This run uses the IHP SG13G2 PDK with a modified .lib file. The gates' delay, capacitance and power values were changed, so the results differ from those of the original IHP SG13G2. The other PDK files (.lef, .gds, wire RC) are unchanged.

==> src/rtl/pll_lock_supervisor.sv <==
// ============================================================================
// Module   : pll_lock_supervisor
// Purpose  : Sequences the EHXPLLL reset and holds the SoC reset until the PLL
//            is stably locked; optional retry limit via PLL_SUP_RETRY_LIMIT_EN.
// Revision : 1.0 - initial release
// ============================================================================
`default_nettype none

module pll_lock_supervisor #(
  parameter int PLL_RST_CYCLES = 16,
  parameter int LOCK_TIMEOUT   = 50000,
  parameter int STABLE_CYCLES  = 1024,
  parameter int GLITCH_CYCLES  = 4,
  parameter int MAX_RETRIES    = 3
) (
  input  logic       clk,
  input  logic       reset,
  input  logic       locked,
  output logic       pll_rst,
  output logic       sys_reset,
  output logic       ready,
  output logic       fail,
  output logic [7:0] lock_loss_count,
  output logic [2:0] state
);

  localparam int c_MAX_A   = (PLL_RST_CYCLES > LOCK_TIMEOUT) ? PLL_RST_CYCLES : LOCK_TIMEOUT;
  localparam int c_MAX_CNT = (c_MAX_A > STABLE_CYCLES) ? c_MAX_A : STABLE_CYCLES;
  localparam int c_CNT_W   = (c_MAX_CNT > 1) ? $clog2(c_MAX_CNT) : 1;
  localparam int c_GL_W    = $clog2(GLITCH_CYCLES + 1);

  localparam logic [c_CNT_W-1:0] c_PLL_LAST    = c_CNT_W'(PLL_RST_CYCLES - 1);
  localparam logic [c_CNT_W-1:0] c_TIMEOUT_LAST = c_CNT_W'(LOCK_TIMEOUT - 1);
  localparam logic [c_CNT_W-1:0] c_STABLE_LAST = c_CNT_W'(STABLE_CYCLES - 1);
  localparam logic [c_GL_W-1:0]  c_GLITCH_LAST = c_GL_W'(GLITCH_CYCLES - 1);

  typedef enum logic [2:0] {
    S_RESET_PLL = 3'd0,
    S_WAIT_LOCK = 3'd1,
    S_STABLE    = 3'd2,
    S_RUN       = 3'd3,
    S_FAIL      = 3'd4
  } state_t;

  // Elaboration-time sanity checks on the configuration.
  if (PLL_RST_CYCLES < 1 || LOCK_TIMEOUT < 1 || STABLE_CYCLES < 1 || GLITCH_CYCLES < 1) begin : g_bad_cycles
    $error("pll_lock_supervisor: cycle parameters must be >= 1");
  end
  if (MAX_RETRIES < 0 || MAX_RETRIES > 15) begin : g_bad_retries
    $error("pll_lock_supervisor: MAX_RETRIES must fit the 4-bit retry counter");
  end

  state_t               r_state;
  state_t               w_state_nxt;
  logic                 r_sync1;
  logic                 r_sync2;
  logic [c_CNT_W-1:0]   r_cnt;
  logic [c_GL_W-1:0]    r_glitch;
  logic                 r_pll_rst;
  logic                 r_sys_reset;
  logic                 r_ready;
  logic                 r_fail;
  logic [7:0]           r_lock_loss_count;
  logic                 w_lock_loss;
  logic                 w_fail_nxt;

`ifdef PLL_SUP_RETRY_LIMIT_EN
  logic [3:0]           r_retry;
`endif

  // Two-flop synchronizer for the asynchronous PLL lock indication.
  always_ff @(posedge clk or posedge reset) begin
    if (reset) begin
      r_sync1 <= 1'b0;
      r_sync2 <= 1'b0;
    end else begin
      r_sync1 <= locked;
      r_sync2 <= r_sync1;
    end
  end

  always_comb begin
    w_state_nxt = r_state;
    case (r_state)
      S_RESET_PLL: begin
        if (r_cnt == c_PLL_LAST) w_state_nxt = S_WAIT_LOCK;
      end
      S_WAIT_LOCK: begin
        // Lock takes priority over a coincident timeout.
        if (r_sync2) begin
          w_state_nxt = S_STABLE;
        end else if (r_cnt == c_TIMEOUT_LAST) begin
`ifdef PLL_SUP_RETRY_LIMIT_EN
          w_state_nxt = (r_retry == 4'(MAX_RETRIES)) ? S_FAIL : S_RESET_PLL;
`else
          w_state_nxt = S_RESET_PLL;
`endif
        end
      end
      S_STABLE: begin
        if (!r_sync2) w_state_nxt = S_WAIT_LOCK;
        else if (r_cnt == c_STABLE_LAST) w_state_nxt = S_RUN;
      end
      S_RUN: begin
        if (!r_sync2 && r_glitch == c_GLITCH_LAST) w_state_nxt = S_RESET_PLL;
      end
      S_FAIL: begin
`ifdef PLL_SUP_RETRY_LIMIT_EN
        w_state_nxt = S_FAIL;
`else
        w_state_nxt = S_RESET_PLL;
`endif
      end
      default: w_state_nxt = S_RESET_PLL;
    endcase
  end

  assign w_lock_loss = (r_state == S_RUN) && (w_state_nxt == S_RESET_PLL);

`ifdef PLL_SUP_RETRY_LIMIT_EN
  assign w_fail_nxt = (w_state_nxt == S_FAIL);
`else
  assign w_fail_nxt = 1'b0;
`endif

  always_ff @(posedge clk or posedge reset) begin
    if (reset) begin
      r_state <= S_RESET_PLL;
    end else begin
      r_state <= w_state_nxt;
    end
  end

  // Shared cycle counter, cleared on every state change; idle in RUN/FAIL.
  always_ff @(posedge clk or posedge reset) begin
    if (reset) begin
      r_cnt <= '0;
    end else if (w_state_nxt != r_state) begin
      r_cnt <= '0;
    end else if (r_state == S_RUN || r_state == S_FAIL) begin
      r_cnt <= '0;
    end else begin
      r_cnt <= r_cnt + 1'b1;
    end
  end

  always_ff @(posedge clk or posedge reset) begin
    if (reset) begin
      r_glitch <= '0;
    end else if (r_state == S_RUN && w_state_nxt == S_RUN && !r_sync2) begin
      r_glitch <= r_glitch + 1'b1;
    end else begin
      r_glitch <= '0;
    end
  end

`ifdef PLL_SUP_RETRY_LIMIT_EN
  always_ff @(posedge clk or posedge reset) begin
    if (reset) begin
      r_retry <= 4'd0;
    end else if (r_state == S_RUN) begin
      r_retry <= 4'd0;
    end else if (r_state == S_WAIT_LOCK && w_state_nxt == S_RESET_PLL) begin
      r_retry <= r_retry + 4'd1;
    end
  end
`endif

  // Outputs are decoded from the next state so they move with the state.
  always_ff @(posedge clk or posedge reset) begin
    if (reset) begin
      r_pll_rst         <= 1'b1;
      r_sys_reset       <= 1'b1;
      r_ready           <= 1'b0;
      r_fail            <= 1'b0;
      r_lock_loss_count <= 8'd0;
    end else begin
      r_pll_rst   <= (w_state_nxt == S_RESET_PLL) || (w_state_nxt == S_FAIL);
      r_sys_reset <= (w_state_nxt != S_RUN);
      r_ready     <= (w_state_nxt == S_RUN);
      r_fail      <= w_fail_nxt;
      if (w_lock_loss && r_lock_loss_count != 8'hFF) begin
        r_lock_loss_count <= r_lock_loss_count + 8'd1;
      end
    end
  end

  assign pll_rst         = r_pll_rst;
  assign sys_reset       = r_sys_reset;
  assign ready           = r_ready;
  assign fail            = r_fail;
  assign lock_loss_count = r_lock_loss_count;
  assign state           = r_state;

endmodule

`default_nettype wire

==> config.mk <==
export PLATFORM = ihp-sg13g2
export DESIGN_NAME = pll_lock_supervisor
export DESIGN_NICKNAME = d
export VERILOG_FILES = /design/src/rtl/pll_lock_supervisor.sv
export SDC_FILE = /design/constraint.sdc
export NUM_CORES = 1
export LEC_CHECK = 0
export ABC_CLOCK_PERIOD_IN_PS = 4930
export BUFFER_PORTS_ARGS = -buffer_cell sg13g2_buf_1
export CORE_MARGIN = 20
export CORE_UTILIZATION = 62
export CTS_CLUSTER_DIAMETER = 60
export CTS_CLUSTER_SIZE = 4
export DETAILED_ROUTE_END_ITERATION = 10
export GPL_ROUTABILITY_DRIVEN = 0
export LIB_FILES = /design/modified/sg13g2_stdcell_typ_1p20V_25C.lib
export PLACE_DENSITY_LB_ADDON = 0.12
export SYNTH_ARGS = -nofsm -noshare
export SYNTH_HDL_FRONTEND = slang
export SYNTH_SLANG_ARGS = --single-unit
==> constraint.sdc <==
create_clock -name clk -period 4.93 [get_ports clk]
set_input_delay 1.479 -clock clk [delete_from_list [all_inputs] [get_ports clk]]
set_output_delay 1.479 -clock clk [all_outputs]
set_load 0.01 [all_outputs]
==> ihp-sg13g2_excerpts/config.mk <==
# Excerpt of ihp-sg13g2/config.mk
# The design's config.mk overrides what is set with ?=.
export DONT_USE_CELLS += \
sg13g2_lgcp_1 \
sg13g2_sighold \
sg13g2_slgcp_1 \
sg13g2_dfrbp_2
export IO_PLACER_V ?= Metal2
export IO_PLACER_H ?= Metal3
export MIN_ROUTING_LAYER    ?= Metal2
export MAX_ROUTING_LAYER    ?= Metal5
==> ihp-sg13g2_excerpts/tech.lef <==
# Excerpt of ihp-sg13g2/lef/sg13g2_tech.lef
LAYER Metal2
  TYPE ROUTING ;
  DIRECTION VERTICAL ;
  PITCH 0.48 ;
  WIDTH 0.20 ;
END Metal2
LAYER Metal3
  TYPE ROUTING ;
  DIRECTION HORIZONTAL ;
  PITCH 0.42 ;
  WIDTH 0.20 ;
END Metal3
LAYER Metal4
  TYPE ROUTING ;
  DIRECTION VERTICAL ;
  PITCH 0.48 ;
  WIDTH 0.20 ;
END Metal4
LAYER Metal5
  TYPE ROUTING ;
  DIRECTION HORIZONTAL ;
  PITCH 0.42 ;
  WIDTH 0.20 ;
END Metal5
# Excerpt of ihp-sg13g2/lef/sg13g2_stdcell.lef
SITE CoreSite
  CLASS CORE ;
  SIZE 0.48 BY 3.78 ;
END CoreSite
==> ihp-sg13g2_excerpts/setRC.tcl <==
# Excerpt of ihp-sg13g2/setRC.tcl
# Resistance in kohm and capacitance in pF, per um of wire. Final timing uses extracted values instead.
set_layer_rc -layer Metal2 -resistance 2.53519E-03 -capacitance 1.69121E-04
set_layer_rc -layer Metal3 -resistance 1.54329E-03 -capacitance 1.82832E-04
set_layer_rc -layer Metal4 -resistance 6.31424E-04 -capacitance 1.66454E-04
set_layer_rc -layer Metal5 -resistance 6.84051E-04 -capacitance 8.57431E-05
set_wire_rc -signal -resistance 2.07259E-03 -capacitance 1.73072E-04
set_wire_rc -clock -resistance 2.48603E-03 -capacitance 1.44812E-04
==> ihp-sg13g2_excerpts/modified/cells.lib <==
/* modified .lib (not the original values) */
/* An excerpt, not the whole library; the values are the modified ones that the flow read. It holds,
   for a selection of cell families, the type with the most instances after synthesis. Some cells of
   the worst setup path after layout are included. Delay tables are given for some arcs of that
   path, cut to the rows and columns near its slews and loads. Further tables are examples, with
   their first few index points only. Other cells, attributes and tables are omitted. */
/* /design/modified/sg13g2_stdcell_typ_1p20V_25C.lib (modified) */
library (sg13g2_stdcell_typ_1p20V_25C) {
  delay_model : table_lookup;
  capacitive_load_unit (1,pf);
  leakage_power_unit : "1pW";
  time_unit : "1ns";
  voltage_unit : "1V";
  nom_voltage : 1.2;
  power_lut_template (POWER_7x7ds1) {
    variable_1 : input_transition_time;
    variable_2 : total_output_net_capacitance;
  }
  lu_table_template (TIMING_DELAY_7x7ds1) {
    variable_1 : input_net_transition;
    variable_2 : total_output_net_capacitance;
  }
  power_lut_template (passive_POWER_7x1ds1) {
    variable_1 : input_transition_time;
  }
  cell (sg13g2_a21oi_2) {
    area : 14.5152;
    cell_leakage_power : 190.025;
    pin (Y) {
      direction : "output";
      function : "!((A1*A2)+B1)";
      timing () {
        related_pin : "A1";
        timing_sense : negative_unate;
        timing_type : combinational;
        cell_rise (TIMING_DELAY_7x7ds1) {
          index_1 ("0.0186, 0.0966, 0.174");
          index_2 ("0.001, 0.0468, 0.078");
          values ( \
            "0.0495195, 0.207083, 0.312042", \
            "0.0780656, 0.244636, 0.350129", \
            "0.0930779, 0.276104, 0.382924" \
          );
        }
      }
      internal_power () {
        related_pin : "B1";
        rise_power (POWER_7x7ds1) {
          index_1 ("0.0186, 0.0966, 0.174");
          index_2 ("0.001, 0.0468");
          values ( \
            "0.0043582, 0.00536083", \
            "0.00434473, 0.00492715", \
            "0.00480483, 0.00468692" \
          );
        }
      }
    }
    pin (A1) {
      direction : "input";
      capacitance : 0.00546426;
    }
    pin (A2) {
      direction : "input";
      capacitance : 0.00571546;
    }
    pin (B1) {
      direction : "input";
      capacitance : 0.0053017;
    }
  }
  cell (sg13g2_and4_1) {
    area : 14.5152;
    cell_leakage_power : 109.374;
    pin (X) {
      direction : "output";
      function : "(A*B*C*D)";
      timing () {
        related_pin : "A";
        timing_sense : positive_unate;
        timing_type : combinational;
        cell_rise (TIMING_DELAY_7x7ds1) {
          index_1 ("0.0186, 0.0966, 0.174");
          index_2 ("0.001, 0.0234");
          values ( \
            "0.144504, 0.249745", \
            "0.182702, 0.288815", \
            "0.2139, 0.321177" \
          );
        }
      }
    }
    pin (A) {
      direction : "input";
      capacitance : 0.00286742;
    }
    pin (B) {
      direction : "input";
      capacitance : 0.00301991;
    }
    pin (C) {
      direction : "input";
      capacitance : 0.00301434;
    }
    pin (D) {
      direction : "input";
      capacitance : 0.00302397;
    }
  }
  cell (sg13g2_buf_1) {
    area : 7.2576;
    cell_leakage_power : 156.65;
    pin (X) {
      direction : "output";
      function : "A";
      timing () {
        related_pin : "A";
        timing_sense : positive_unate;
        timing_type : combinational;
        cell_rise (TIMING_DELAY_7x7ds1) {
          index_1 ("0.0186, 0.0966, 0.174, 0.3294, 0.6408");
          index_2 ("0.001, 0.0234, 0.039, 0.0648, 0.108");
          values ( \
            "0.0700783, 0.162594, 0.224036, 0.325455, 0.494866", \
            "0.116994, 0.210411, 0.271954, 0.373213, 0.542884", \
            "0.146341, 0.240798, 0.302224, 0.403653, 0.573097", \
            "0.1874, 0.285813, 0.347122, 0.448094, 0.617339", \
            "0.242599, 0.351101, 0.411885, 0.512728, 0.681344" \
          );
        }
      }
    }
    pin (A) {
      direction : "input";
      capacitance : 0.00305558;
    }
  }
  cell (sg13g2_dfrbpq_1) {
    area : 48.9888;
    cell_leakage_power : 663.671;
    pin (Q) {
      direction : "output";
      function : "IQ";
      timing () {
        related_pin : "CLK";
        timing_sense : non_unate;
        timing_type : rising_edge;
        cell_rise (TIMING_DELAY_7x7ds1) {
          index_1 ("0.0186, 0.0966");
          index_2 ("0.001, 0.0234");
          values ( \
            "0.142244, 0.201616", \
            "0.176434, 0.236329" \
          );
        }
      }
    }
    pin (CLK) {
      direction : "input";
      capacitance : 0.00321283;
      internal_power () {
        rise_power (passive_POWER_7x1ds1) {
          index_1 ("0.0186, 0.0966");
          values ( \
            "0.00740136, 0.00714254" \
          );
        }
      }
    }
    pin (D) {
      direction : "input";
      capacitance : 0.00164676;
    }
    pin (RESET_B) {
      direction : "input";
      capacitance : 0.00590053;
    }
    ff (IQ,IQN) {
      clear : "RESET_B'";
      clocked_on : "CLK";
      next_state : "D";
    }
  }
  cell (sg13g2_inv_1) {
    area : 5.4432;
    cell_leakage_power : 88.8345;
    pin (Y) {
      direction : "output";
      function : "!(A)";
      timing () {
        related_pin : "A";
        timing_sense : negative_unate;
        timing_type : combinational;
        cell_rise (TIMING_DELAY_7x7ds1) {
          index_1 ("0.0186, 0.0966, 0.174");
          index_2 ("0.001, 0.0234, 0.039");
          values ( \
            "0.0250889, 0.103574, 0.156327", \
            "0.0485967, 0.155402, 0.210257", \
            "0.0603403, 0.196457, 0.257709" \
          );
        }
      }
    }
    pin (A) {
      direction : "input";
      capacitance : 0.00301082;
    }
  }
  cell (sg13g2_mux2_1) {
    area : 18.144;
    cell_leakage_power : 179.827;
    pin (X) {
      direction : "output";
      function : "(!S*A0)+(S*A1)";
      timing () {
        related_pin : "A0";
        timing_sense : positive_unate;
        timing_type : combinational;
        cell_rise (TIMING_DELAY_7x7ds1) {
          index_1 ("0.0186, 0.0966, 0.174");
          index_2 ("0.001, 0.0234");
          values ( \
            "0.0972031, 0.184091", \
            "0.140898, 0.228195", \
            "0.170631, 0.259027" \
          );
        }
      }
    }
    pin (A0) {
      direction : "input";
      capacitance : 0.00247469;
    }
    pin (A1) {
      direction : "input";
      capacitance : 0.0025673;
    }
    pin (S) {
      direction : "input";
      capacitance : 0.00449478;
    }
  }
  cell (sg13g2_nand2_1) {
    area : 7.2576;
    cell_leakage_power : 72.3086;
    pin (Y) {
      direction : "output";
      function : "!(A*B)";
      timing () {
        related_pin : "A";
        timing_sense : negative_unate;
        timing_type : combinational;
        cell_rise (TIMING_DELAY_7x7ds1) {
          index_1 ("0.0186, 0.0966, 0.174");
          index_2 ("0.001, 0.0234, 0.039");
          values ( \
            "0.0295334, 0.112918, 0.169125", \
            "0.0568173, 0.168367, 0.226578", \
            "0.0704331, 0.2123, 0.277464" \
          );
        }
      }
    }
    pin (A) {
      direction : "input";
      capacitance : 0.00357855;
    }
    pin (B) {
      direction : "input";
      capacitance : 0.00369287;
    }
  }
  cell (sg13g2_nor4_1) {
    area : 10.8864;
    cell_leakage_power : 79.8094;
    pin (Y) {
      direction : "output";
      function : "!(A+B+C+D)";
      timing () {
        related_pin : "A";
        timing_sense : negative_unate;
        timing_type : combinational;
        cell_rise (TIMING_DELAY_7x7ds1) {
          index_1 ("0.0186, 0.0966, 0.174");
          index_2 ("0.001, 0.0234, 0.039");
          values ( \
            "0.117029, 0.386428, 0.57163", \
            "0.142573, 0.41276, 0.59843", \
            "0.159592, 0.432262, 0.6183" \
          );
        }
      }
    }
    pin (A) {
      direction : "input";
      capacitance : 0.00274781;
    }
    pin (B) {
      direction : "input";
      capacitance : 0.00276276;
    }
    pin (C) {
      direction : "input";
      capacitance : 0.00273454;
    }
    pin (D) {
      direction : "input";
      capacitance : 0.00260598;
    }
  }
  cell (sg13g2_o21ai_1) {
    area : 9.072;
    cell_leakage_power : 103.845;
    pin (Y) {
      direction : "output";
      function : "!((A1+A2)*B1)";
      timing () {
        related_pin : "A1";
        timing_sense : negative_unate;
        timing_type : combinational;
        cell_rise (TIMING_DELAY_7x7ds1) {
          index_1 ("0.0186, 0.0966, 0.174");
          index_2 ("0.001, 0.0234, 0.039");
          values ( \
            "0.106278, 0.355567, 0.526265", \
            "0.151604, 0.407091, 0.578238", \
            "0.181076, 0.451186, 0.62296" \
          );
        }
      }
    }
    pin (A1) {
      direction : "input";
      capacitance : 0.00340527;
    }
    pin (A2) {
      direction : "input";
      capacitance : 0.00337401;
    }
    pin (B1) {
      direction : "input";
      capacitance : 0.00324173;
    }
  }
  cell (sg13g2_or3_1) {
    area : 12.7008;
    cell_leakage_power : 152.404;
    pin (X) {
      direction : "output";
      function : "(A+B+C)";
      timing () {
        related_pin : "A";
        timing_sense : positive_unate;
        timing_type : combinational;
        cell_rise (TIMING_DELAY_7x7ds1) {
          index_1 ("0.0186, 0.0966");
          index_2 ("0.001, 0.0234, 0.039");
          values ( \
            "0.0923157, 0.189042, 0.251547", \
            "0.150782, 0.248072, 0.31052" \
          );
        }
      }
    }
    pin (A) {
      direction : "input";
      capacitance : 0.00303525;
    }
    pin (B) {
      direction : "input";
      capacitance : 0.00295733;
    }
    pin (C) {
      direction : "input";
      capacitance : 0.0028116;
    }
  }
  cell (sg13g2_tielo) {
    area : 7.2576;
    cell_leakage_power : 78.0948;
    pin (L_LO) {
      direction : "output";
      function : "0";
    }
  }
  cell (sg13g2_xor2_1) {
    area : 14.5152;
    cell_leakage_power : 245.807;
    pin (X) {
      direction : "output";
      function : "(A^B)";
      timing () {
        related_pin : "A";
        timing_sense : non_unate;
        timing_type : combinational;
        cell_rise (TIMING_DELAY_7x7ds1) {
          index_1 ("0.0186, 0.0966");
          index_2 ("0.001, 0.0234, 0.039");
          values ( \
            "0.0839785, 0.272654, 0.401877", \
            "0.124896, 0.319987, 0.449631" \
          );
        }
      }
      internal_power () {
        related_pin : "B";
        rise_power (POWER_7x7ds1) {
          index_1 ("0.0186, 0.0966, 0.174");
          index_2 ("0.001, 0.0234");
          values ( \
            "0.00675361, 0.00635567", \
            "0.00609129, 0.00603853", \
            "0.00594336, 0.00596349" \
          );
        }
      }
    }
    pin (A) {
      direction : "input";
      capacitance : 0.00637725;
    }
    pin (B) {
      direction : "input";
      capacitance : 0.00570053;
    }
  }
}
The following results are with the modified .lib, not the original.
=== Yosys cells after proc, flatten, opt, wreduce, memory -nomap -nowiden ===
Cells that the tools add are included.

* Logic and storage cells: 45
* Bits of input ports: 3
* Output and inout bits: 15
* Flip-flop bits (word level): 35

* Add/subtract/negate cells: 3
* Reduce and logical (&&, ||, !) cells: 10
* Mux-type cells: 10
* Eq/ne operators: 13

{| class="wikitable"
|+ Operators with widths
! cell !! number
|-
| 16-bit two-way mux || 2
|-
| 3-bit two-way mux || 7
|-
| 16-bit by 1-bit adder with 16-bit output (second input constant) || 1
|-
| 16-bit by 10-bit equality test with 1-bit output (second input constant) || 1
|-
| 16-bit equality test (second input constant) || 1
|-
| 16-bit by 4-bit equality test with 1-bit output (second input constant) || 1
|-
| 3-bit by 2-bit equality test with 1-bit output (second input constant) || 4
|-
| 3-bit case mux with 4 select lines || 1
|-
| 8-bit by 1-bit adder with 8-bit output (second input constant) || 1
|-
| 8-bit inequality test (second input constant) || 1
|-
| 3-bit equality test (second input constant) || 2
|-
| 3-bit logical NOT || 2
|-
| 1-bit logical AND || 5
|-
| 3-bit by 1-bit adder with 3-bit output (second input constant) || 1
|-
| 3-bit by 1-bit equality test with 1-bit output (second input constant) || 1
|-
| 3-bit by 2-bit inequality test with 1-bit output (second input constant) || 1
|-
| 3-bit inequality test || 1
|-
| 1-bit logical OR || 2
|-
| 1-bit logical NOT || 1
|}

=== Depth between registers and ports, before layout ===
* Word-level depth: 8
* Depth in mapped cells: 6
* Mapped depth without buffers: 5

=== Least setup slack after synthesis ===
OpenSTA, ideal clock, no wires.

* Path kind: reg2out
* Start point: reg r_state[0], in the netlist state[0]
* End point: out state[0]
* Required time: 3.451 ns
* Arrival: 0.236 ns
* Path buffers: 0
* Setup slack: 3.215 ns
* Stages on the path, launching flop included: 1
* Cells stage by stage: dfrbpq_1

{| class="wikitable"
|+ RTL lines
! item !! line !! source
|-
| start, declared || 53 || <nowiki>state_t r_state;</nowiki>
|-
| start signal, assigned || 130 || <nowiki>r_state <= w_state_nxt;</nowiki>
|-
| end, declared || 24 || <nowiki>output logic [2:0] state</nowiki>
|}

No word-level cell between the ends.

=== Worst setup path after layout ===
* Start point: reg r_state[0], in the netlist state[0]
* End point: out state[0]

No word-level cell between the ends.

=== Use of the excerpt's cells after synthesis ===
{| class="wikitable"
|+ Cells by type
! library cell !! number !! area (µm²)
|-
| dfrbpq_1 || 34 || 1665.6
|-
| xor2_1 || 14 || 203.2
|-
| a21oi_2 || 11 || 159.7
|-
| inv_1 || 10 || 54.4
|-
| nand2_1 || 9 || 65.3
|-
| nor4_1 || 7 || 76.2
|-
| and4_1 || 4 || 58.1
|-
| buf_1 || 4 || 29.0
|-
| o21ai_1 || 3 || 27.2
|-
| or3_1 || 2 || 25.4
|-
| mux2_1 || 1 || 18.1
|-
| tielo || 1 || 7.3
|-
| other types (17) || 62 || 667.7
|-
| total || 162 || 3057.2
|}

=== Slew, load and delay along the final worst setup path ===
Loads are pin plus wire capacitance. Wire resistance can move a delay away from a plain table lookup.

* Path kind: reg2out
* Launch clock arrival: 0.3497 ns

{| class="wikitable"
|+ Arcs
! library cell !! timing arc !! edges !! wire delay to the input (ns) !! input slew (ns) !! load (pF) !! arc delay (ns)
|-
| dfrbpq_1 || CLK -> Q || rise -> rise || 0.0000 || 0.0591 || 0.0128 || 0.1912
|-
| buf_1 || A -> X || rise -> rise || 0.0001 || 0.0552 || 0.0398 || 0.2493
|-
| buf_1 || A -> X || rise -> rise || 0.0008 || 0.2359 || 0.0128 || 0.2130
|}

* Arrival: 1.0044 ns
* Required time: 3.4510 ns
* Setup slack: 2.4466 ns

The following results are with the modified .lib, not the original.
==> qor.csv <==
stage,metric,value,unit
global_routing,gr-total-overflow,0,
synthesis,synth.ff_latch_count,34,
worst_setup_path,arrival,1.00,ns
worst_setup_path,r2r_end,r_cnt[4],
detailed_routing,drtIter0Drc,112,
synthesis,yosysWarnings,1,
clocking,cts_sinks,34,
clocking,htreeDepth,3,
detailed_routing,wl_metal2,2450,microns
detailed_routing,drt-total-wl,4650,microns
detailed_routing,drcViolationCount,0,
worst_setup_path,rr_startpoint,state[1],
synthesis,synth-seq-area-share,0.545,
power,p_per_area,180,nW/um^2
detailed_routing,dr.pass1.iters,4,
timing,finalCriticalPeriod,2.48,ns
synthesis,synth_cells,162,
floorplan,pin_count,18,
timing,fin_crit_sh,0.504,
timing,fmax,403,MHz
worst_setup_path,crit_fanout,8,
outcome,status,"complete, no violations",
global_routing,grt_max_degree,9,
global_routing,grt_pass1_vias,1322,
synthesis,yosys.area.top_type,dfrbpq_1,
detailed_routing,dr_wl_metal4,100,microns
floorplan,initial_core_util,0.684,
finish,nets,196,
global_routing,grt_usage,0.0590,
floorplan,num_tap_cells,0,
worst_setup_path,rrSetupSlack,2.61,ns
clocking,clk_pin_slew,0.06,ns
detailed_routing,vias,1227,
power,vdd_ir_drop_max,0.00131,V
clocking,cts_tree,done,
finish,diodes,0,
clocking,cts_resized,0,
worst_hold_path,hold_class,reg -> reg,
timing,skew,0.00595,ns
timing,setup_viol,0,
timing,rsz0062_at_grt,false,
worst_hold_path,hold_depth,0,
timing,drv_slew,0,
worst_setup_path,required,3.45,ns
clocking,holdBufCountCts,0,
timing,holdWs,0.187,ns
floorplan,die_y,110,microns
worst_setup_path,rr_worst_depth,8,
synthesis,synth_top_cell_area_share,0.545,
timing,slew_headroom,0.755,
detailed_routing,via_per_inst,6.23,
flow_run,maxCapViolations,0,
synthesis,synthDistinctLibCells,29,
timing,max_slew.worst_pin.slew,0.614,ns
place,placed_area,3200,sq um
synthesis,syn_area,3060,sq um
worst_setup_path,endpoint_kind,output port,
place,hpwl,3550,microns
clocking,cts_setup_buffers,0,
floorplan,core,4470,sq um
timing,finalHoldViolCount,0,
floorplan,dieArea,12100,sq um
worst_hold_path,hold_path_end,r_sync2,
global_routing,antenna_found_initial,0,
detailed_routing,routedWlPerCell,23.6,microns
finish,post-route-util,0.757,
detailed_routing,drtAntennaViolNets,0,
finish,synthToLayoutAreaGrowth,10.7,%
finish,layout-drive-gt1-share,0.147,
clocking,clkLatencyLatePin,0.35,ns
worst_setup_path,startpoint_type,flop,
power,leakagePower,0.108,uW
floorplan,std_cell_rows,17,
detailed_routing,dr_wl_metal3,2100,microns
finish,final_area,3380,sq um
global_routing,grt_pass1_wl,7880,microns
synthesis,ys_top_cells_by_area,"dfrbpq_1 54%, xor2_1 6.6%, a21oi_2 5.2%, xnor2_1 4.3%, nand4_1 2.5%",
worst_setup_path,cp-startpoint,state[0],
clocking,cts_buffers,9,
clocking,max-clock-path-buffers,2,
worst_setup_path,critical_path_class,reg -> out,
clocking,root_buffer,buf_4,
place,port_buffers,15,
worst_hold_path,hold_start,r_sync1,
timing,drv_fanout,0,
floorplan,die_w,110,microns
timing,timing.setup.tns,0,ns
synthesis,syn_area_per_cell,18.9,sq um
## kinds of logic (layout without fill, tap and decap cells)
| group | after synthesis | in the layout | share of synthesized area |
|---|---|---|---|
| AO/OA/AOI/OAI | 26 | 26 | 0.103 |
| buffers and inverters | 16 | 50 | 0.0332 |
| flip-flops | 34 | 34 | 0.545 |
| multiplexers | 1 | 1 | 0.00593 |
| AND/OR/NAND/NOR | 61 | 61 | 0.202 |
| XOR/XNOR | 23 | 23 | 0.109 |
| other | 1 | 2 | 0.00237 |
## per-layer routing
metal,track usage,up-vias,share of wire
Metal3,0.0927,22,0.45
Metal4,0,0,0.021
Metal1,-,663,-
Metal5,0,-,0
Metal2,0.151,542,0.53
## placed cells by master, fill, tap and decap left out, drive strengths merged
cell type	n
a21o	3
a21oi	18
a221oi	1
a22oi	1
and2	4
and3	2
and4	4
buf	40
dfrbpq	34
inv	10
mux2	1
nand2	9
nand2b	2
nand3	8
nand3b	1
nand4	7
nor2	4
nor2b	1
nor3	9
nor4	7
o21ai	3
or3	2
or4	1
tielo	2
xnor2	9
xor2	14
## per-stage QoR
step / setup WS (ns) / std cells / power (uW)
final: 2.45 / 197 / 610
after global routing: 2.37 / 197 / 647
after CTS: 2.42 / 197 / 616
after detailed placement: 2.23 / 182 / 474
after global placement: 2.28 / 182 / 467
after floorplan: 2.43 / 163 / 422
## cell usage after synthesis
cell type / count
nand3_1: 8
xnor2_1: 9
nand4_1: 7
nor3_2: 2
a21oi_2: 11
nor2b_1: 1
or3_1: 2
inv_1: 10
a21oi_1: 7
o21ai_1: 3
a22oi_1: 1
buf_1: 4
dfrbpq_1: 34
nor2_1: 4
and2_1: 4
nor3_1: 7
nand2_1: 9
and3_1: 2
tielo: 1
nand3b_1: 1
or4_2: 1
and4_1: 4
a221oi_1: 1
xor2_1: 14
nor4_1: 7
mux2_1: 1
nand2b_1: 2
a21o_1: 3
buf_2: 2
## where the power goes
group	total [uW]	internal (uW)	switching, uW
combinational	150	49.2	100
clock	141	69.8	71.6
sequential	319	292	27.0
total	610	411	199
## registers in the layout, summed over array words and instances, names as in the netlist
signal,flops
lock_loss_count,8
pll_rst,1
r_cnt,16
r_glitch,3
r_sync1,1
r_sync2,1
ready,1
state,2
sys_reset,1
## worst max-delay path, cell delays in order (launching register included)
cell and delay [ns]:
dfrbpq_1 0.19, buf_1 0.25, buf_1 0.21
## worst max-delay path by stage
stage,cells after the start,slack (ns),endpoint
2_1_floorplan,1,2.43,lock_loss_count[0]
3_3_place_gp,4,2.28,lock_loss_count[2]
3_5_place_dp,4,2.23,lock_loss_count[0]
4_1_cts,2,2.42,state[0]
5_1_grt,2,2.37,state[0]
6_report,2,2.45,state[0]
## area by class of cell
class | count | area (sq um)
Sequential cell | 34 | 1670
Multi-Input combinational cell | 111 | 1280
Fill cell | 200 | 1090
Clock buffer | 15 | 185
Timing Repair Buffer | 25 | 181
Inverter | 10 | 54.4
Tie cell | 2 | 14.5
(Power assumes the default switching activity.)
